$ cat config.mk
export PLATFORM = ihp-sg13g2
export DESIGN_NAME = fetch_unit
export DESIGN_NICKNAME = d
export VERILOG_FILES = /design/src/rtl/mips_fetch_pkg.sv /design/src/rtl/fetch_queue.sv /design/src/rtl/increment_PC.sv /design/src/rtl/fetch_unit.sv
export SDC_FILE = /design/constraint.sdc
export NUM_CORES = 1
export LEC_CHECK = 0
export ABC_CLOCK_PERIOD_IN_PS = 4100
export BUFFER_PORTS_ARGS = -buffer_cell sg13g2_buf_2
export CELL_PAD_IN_SITES_DETAIL_PLACEMENT = 2
export CELL_PAD_IN_SITES_GLOBAL_PLACEMENT = 2
export CORE_ASPECT_RATIO = 0.6
export CORE_UTILIZATION = 43
export DETAILED_ROUTE_END_ITERATION = 10
export GPL_ROUTABILITY_DRIVEN = 0
export PLACE_DENSITY = 0.87
export SYNTH_ARGS = -nofsm -noshare
export SYNTH_HDL_FRONTEND = slang
export SYNTH_HIERARCHICAL = 1
export SYNTH_SLANG_ARGS = --single-unit
$ cat constraint.sdc
create_clock -name clk -period 4.1 [get_ports clk]
set_clock_uncertainty 0.2 [all_clocks]
set_input_delay 0.82 -clock clk [delete_from_list [all_inputs] [get_ports clk]]
set_output_delay 0.82 -clock clk [all_outputs]
set_load 0.005 [all_outputs]
$ cat src/rtl/mips_fetch_pkg.sv
// Shared types and constants for the MIPS instruction-fetch front end.
package mips_fetch_pkg;

    localparam int ADDR_W      = 32;
    localparam int INSTR_BYTES = 4;
    localparam logic [ADDR_W-1:0] DEFAULT_RESET_PC = 32'h0040_0000;

    typedef enum logic [1:0] {
        IDLE = 2'd0,
        BUSY = 2'd1,
        KILL = 2'd2
    } fetch_state_t;

    // Redirect targets are word addresses; the byte offset is dropped.
    function automatic logic [ADDR_W-1:0] word_align(input logic [ADDR_W-1:0] addr);
        return addr & ~32'h0000_0003;
    endfunction

endpackage

$ cat src/rtl/fetch_queue.sv
// Two-entry instruction FIFO; entry 0 is always the head presented to decode.
module fetch_queue
    import mips_fetch_pkg::*;
(
    input  logic              clk,
    input  logic              rst_n,
    input  logic              push,
    input  logic              pop,
    input  logic              flush,
    input  logic [ADDR_W-1:0] push_instr,
    input  logic [ADDR_W-1:0] push_pc,
    output logic              head_valid,
    output logic [ADDR_W-1:0] head_instr,
    output logic [ADDR_W-1:0] head_pc,
    output logic [1:0]        count
);

    logic [ADDR_W-1:0] instr_q [2];
    logic [ADDR_W-1:0] pc_q    [2];

    always_ff @(posedge clk or negedge rst_n) begin
        if (!rst_n) begin
            count      <= 2'd0;
            instr_q[0] <= '0;
            instr_q[1] <= '0;
            pc_q[0]    <= '0;
            pc_q[1]    <= '0;
        end else if (flush) begin
            count <= 2'd0;
        end else begin
            case ({push, pop})
                2'b10: begin
                    if (count == 2'd0) begin
                        instr_q[0] <= push_instr;
                        pc_q[0]    <= push_pc;
                    end else begin
                        instr_q[1] <= push_instr;
                        pc_q[1]    <= push_pc;
                    end
                    count <= count + 2'd1;
                end
                2'b01: begin
                    instr_q[0] <= instr_q[1];
                    pc_q[0]    <= pc_q[1];
                    count      <= count - 2'd1;
                end
                // Simultaneous push/pop: head advances, new word lands behind it.
                2'b11: begin
                    if (count == 2'd1) begin
                        instr_q[0] <= push_instr;
                        pc_q[0]    <= push_pc;
                    end else begin
                        instr_q[0] <= instr_q[1];
                        pc_q[0]    <= pc_q[1];
                        instr_q[1] <= push_instr;
                        pc_q[1]    <= push_pc;
                    end
                end
                default: ;
            endcase
        end
    end

    assign head_valid = (count != 2'd0);
    assign head_instr = instr_q[0];
    assign head_pc    = pc_q[0];

endmodule

$ cat src/rtl/increment_PC.sv
// Program-counter incrementer; wraps silently at the top of the address space.
module increment_PC #(
    parameter int W    = 32,
    parameter int STEP = 4
) (
    input  logic [W-1:0] pc,
    output logic [W-1:0] pc_next
);

    assign pc_next = pc + W'(STEP);

endmodule

$ cat src/rtl/fetch_unit.sv
// Sequential fetch front end: owns the PC, issues one outstanding imem read at a
// time, buffers returned words for decode and squashes stale fetches on redirect.
module fetch_unit
    import mips_fetch_pkg::*;
#(
    parameter logic [31:0] RESET_PC = DEFAULT_RESET_PC,
    parameter int          QDEPTH   = 2
) (
    input  logic              clk,
    input  logic              rst_n,
    output logic              imem_req,
    output logic [ADDR_W-1:0] imem_addr,
    input  logic              imem_ack,
    input  logic [ADDR_W-1:0] imem_rdata,
    input  logic              redirect_valid,
    input  logic [ADDR_W-1:0] redirect_pc,
    output logic              instr_valid,
    output logic [ADDR_W-1:0] instr,
    output logic [ADDR_W-1:0] instr_pc,
    input  logic              instr_ready
);

    localparam logic [1:0] QD = 2'(QDEPTH);

    fetch_state_t      state;
    logic [ADDR_W-1:0] pc;
    logic [ADDR_W-1:0] pc_inc;
    logic [ADDR_W-1:0] target;
    logic [1:0]        q_count;
    logic [1:0]        count_next;
    logic              ack;
    logic              push;
    logic              pop;
    logic              space;

    increment_PC #(.W(ADDR_W), .STEP(INSTR_BYTES)) u_inc (
        .pc      (pc),
        .pc_next (pc_inc)
    );

    // Both handshakes are valid/ready style: imem transfers on imem_req && imem_ack
    // with req/addr held until then; decode transfers on instr_valid && instr_ready.
    assign ack        = imem_req && imem_ack;
    assign pop        = instr_valid && instr_ready;
    assign push       = (state == BUSY) && ack && !redirect_valid;
    assign target     = word_align(redirect_pc);
    assign count_next = redirect_valid ? 2'd0 : (q_count + {1'b0, push} - {1'b0, pop});
    assign space      = (count_next < QD);

    always_ff @(posedge clk or negedge rst_n) begin
        if (!rst_n) begin
            state     <= IDLE;
            pc        <= RESET_PC;
            imem_req  <= 1'b0;
            imem_addr <= '0;
        end else begin
            case (state)
                IDLE: begin
                    if (redirect_valid) begin
                        pc <= target;
                    end else if (space) begin
                        state     <= BUSY;
                        imem_req  <= 1'b1;
                        imem_addr <= pc;
                        pc        <= pc_inc;
                    end
                end
                BUSY: begin
                    if (redirect_valid) begin
                        pc <= target;
                        if (imem_ack) begin
                            state    <= IDLE;
                            imem_req <= 1'b0;
                        end else begin
                            state <= KILL;
                        end
                    end else if (imem_ack) begin
                        if (space) begin
                            imem_addr <= pc;
                            pc        <= pc_inc;
                        end else begin
                            state    <= IDLE;
                            imem_req <= 1'b0;
                        end
                    end
                end
                // Wait out the abandoned request; its data never reaches the queue.
                KILL: begin
                    if (redirect_valid) begin
                        pc <= target;
                    end
                    if (imem_ack) begin
                        state    <= IDLE;
                        imem_req <= 1'b0;
                    end
                end
                default: begin
                    state    <= IDLE;
                    imem_req <= 1'b0;
                end
            endcase
        end
    end

    fetch_queue u_queue (
        .clk        (clk),
        .rst_n      (rst_n),
        .push       (push),
        .pop        (pop),
        .flush      (redirect_valid),
        .push_instr (imem_rdata),
        .push_pc    (imem_addr),
        .head_valid (instr_valid),
        .head_instr (instr),
        .head_pc    (instr_pc),
        .count      (q_count)
    );

endmodule

==> impl_results.md <==
* Net Count, Synth at 930
* Top-count cell post-synth: dfrbpq_1
* Leak at 1330 nW
* Drt wl/cell at 35.4 um
* Pre-Repair DR Iteration Count at 4
* Critical path required time at 4.14 ns
* Core area at 39,000 um2
* RSZ-0062 raised after global routing: no
* FF/Latch Area at between 9000 and 10,000 um2
* Worst slew pin tran at 0.556 ns
* Clk root buf: buf_8
* CP startpoint kind: input pin
* Port Buffer Count at around 160
* CP peak stage delay at 0.26 ns
* Max-slew headroom at 77.8%
* Largest net degree at the start of global routing at 17
* TritonCTS clock tree: built
* Flops & latches, synth at 197
* CP max stage cell: nor2_1
* Hold/Removal Path Class: flip-flop to flip-flop
* Crit path kind: input pin to flip-flop
* Top_reg_cell synth: dfrbpq_1
* Post-CTS sizing at 0
* Die area at around 56,000 um2
* Layout cell share with drive strength beyond 1 at 25.0%
* Worst-case clock buffer depth at 3
* Post-synthesis compound-gate area fraction at 8.26%
* Hold-fix buffers, CTS at 0
* Hold Violations, Final at 0
* Total power at 7.80 mW
* Yosys Warn Count at 5
* Routed wl Metal4 at 122 um
* Avg Cell Area, Syn at 20.1 um2
* Outcome: finished with violations
* Setup violations, final at 0
* CP arrival at 2.67 ns
* Metal3 wire length at about 17,000 um
* Max Cap Viol at 0
* Antenna violations before repair at 0
* Worst vdd ir at 4.65 mV
* Starting Density at 44.3%
* Die W at 294 um
* Yosys top cell area share at between 50% and 60%
* First-pass GRT wire length at 57,200 um
* Largest family of logic cells by synthesized area: multiplexers
* Dpl hpwl at between 20,000 and 30,000 um
* Failing checks: max-fanout violations
* Synth cell count leaders: dfrbpq_1, mux2_1, nand2_1
* Layout Nets at about 1,100
* Crit. End Element: flip-flop
* Vias per cell at 6.28
* Simple-gate share of the synthesized area at just under 7%
* Clock-pin slew on the worst setup and hold paths at 0.03 ns
* Max-fanout violation count at 1
* Grt total ovfl at 0
* Max Slew Vio Count at 0
* Fin Hold WS at around 0.095 ns
* Post-synthesis xor/xnor area fraction at 2.86%
* Critical path cell sequence: buf_2, or2_1, nor2_1, nor2b_1, a22oi_1, buf_1, buf_1, buf_1, buf_1, a21oi_1, a22oi_1
* Vias in the first global route at 7,568
* Dominant cells by area after synthesis: dfrbpq_1, mux2_1, mux2_2
* CTS buffer count at 49
* Routed vias at approximately 6,700
* Final ANT Viol Nets at 0
* Ratio of final minimum period to clock period at 64.2%
* Global Route Usage Sum at 8.78%
* Worst skew pair latency at 0.37 ns
* CTS sink cnt at 197
* Fillcell total at 2,328
* Tap cells at 0
* Drc violations at 0
* Pwr dens at 394 nW/um2
* Area leader, netlist: dfrbpq_1
* H-Tree Depth at 5
* Crit path time final at about 2.6 ns
* WL Metal2 at 20,600 um
* Seq/Total Area, Yosys at a little under three fifths
* Initial DRC Count at 316
* CP most frequent cell: buf_1
* Library cells used by synthesis at 28
* Post-Syn Area at 17,300 um2
* Layout area overhead at 14.6%
* Cell row count at 40
* Worst reg-to-reg setup slack at 1.60 ns
* # IOs at 167
* Crit path max fanout at 8
* DRT Wirelength at 37,500 um
* Post-CTS Setup Inserts at 0
* Diode count at 0
* Syn Inst Count at around 860
* Multiplexer share of the synthesized area at around 17%
* Chip Height at approximately 190 um
* Fmax at 0.380 GHz
* Setup TNS at 0 ns
* Multi-input logic area at 6050 um2
==> final timing paths <==
path,start,endpoint,depth (start not counted)
max in group asynchronous,rst_n,u_queue/pc_q[21],5
max reg2reg,u_queue/count[1],pc[7],10
min,u_queue/head_instr[21],u_queue/head_instr[21],2
min in group asynchronous,rst_n,u_queue/pc_q[26],1
max,redirect_valid,u_queue/head_pc[9],11
min reg2reg,u_queue/head_instr[21],u_queue/head_instr[21],2
==> flip-flops by register name (all words and copies together) (netlist names) <==
name,cells
u_queue/instr_q,32
u_queue/head_pc,32
imem_addr,32
state,2
u_queue/head_instr,32
pc,32
u_queue/count,2
imem_req,1
u_queue/pc_q,32
==> per-stage QoR <==
step                std cells  worst slack (ns)  utilization [%]  area [um2]
floorplan                 861              2.01                -       17300
global placement         1006              1.19             46.8       18300
detailed placement       1006              1.15             46.8       18300
CTS                      1060              1.49             50.7       19800
global route             1060              1.34             50.7       19800
finish                   1060              1.47             50.7       19800
==> placed cells by master, fill, tap and decap left out <==
cell type    n
or2_1        2
buf_2      167
inv_1       78
nand2b_1     6
or3_1        1
nand3_1     15
mux2_2      45
nor4_1       1
nand4_1      8
nor4_2       2
nor3_2       2
a21oi_1     68
nand2_1     75
and3_1       2
and2_1       7
nand3b_1     1
nor2_1      16
xor2_1       7
dfrbpq_1   197
buf_1       92
buf_16      16
nor2b_1      4
xnor2_1     27
a22oi_1     68
buf_8       33
o21ai_1      8
mux2_1     112
==> cells by family (layout without fill, tap and decap cells) <==
kind of cell | count (synthesis) | after routing
compound gates | 144 | 144
xor+xnor | 34 | 34
buf+inv | 187 | 386
flops | 197 | 197
mux | 157 | 157
simple gates | 142 | 142
==> critical path: cells and delay by family <==
family,cells,cell delay (ns)
AO/OA/AOI/OAI,3,0.44
buffers and inverters,5,0.81
AND/OR/NAND/NOR,3,0.61
==> power by group <==
group | switching (mW) | internal (mW) | total, mW
Sequential | 0.460 | 3.74 | 4.20
Clock | 0.591 | 1.16 | 1.75
Combinational | 0.844 | 1.00 | 1.85
==> layout make-up <==
| class | instances | share of cell area, % |
|---|---|---|
| clock inverter | 5 | 0.137 |
| timing repair buffer | 259 | 11.0 |
| multi-input combinational | 477 | 30.5 |
| inverter | 73 | 2.01 |
| sequential | 197 | 48.7 |
| clock buffer | 49 | 7.59 |
==> routing by layer <==
layer   vias to the layer above  global-route usage (%)  part of all wire (%)
Metal1                     3447                       -                     -
Metal2                     3173                    21.3                    55
Metal3                       36                    14.5                    45
Metal4                        2                       0                  0.33
Metal5                        -                       0                 0.011
(Power assumes the default switching activity.)
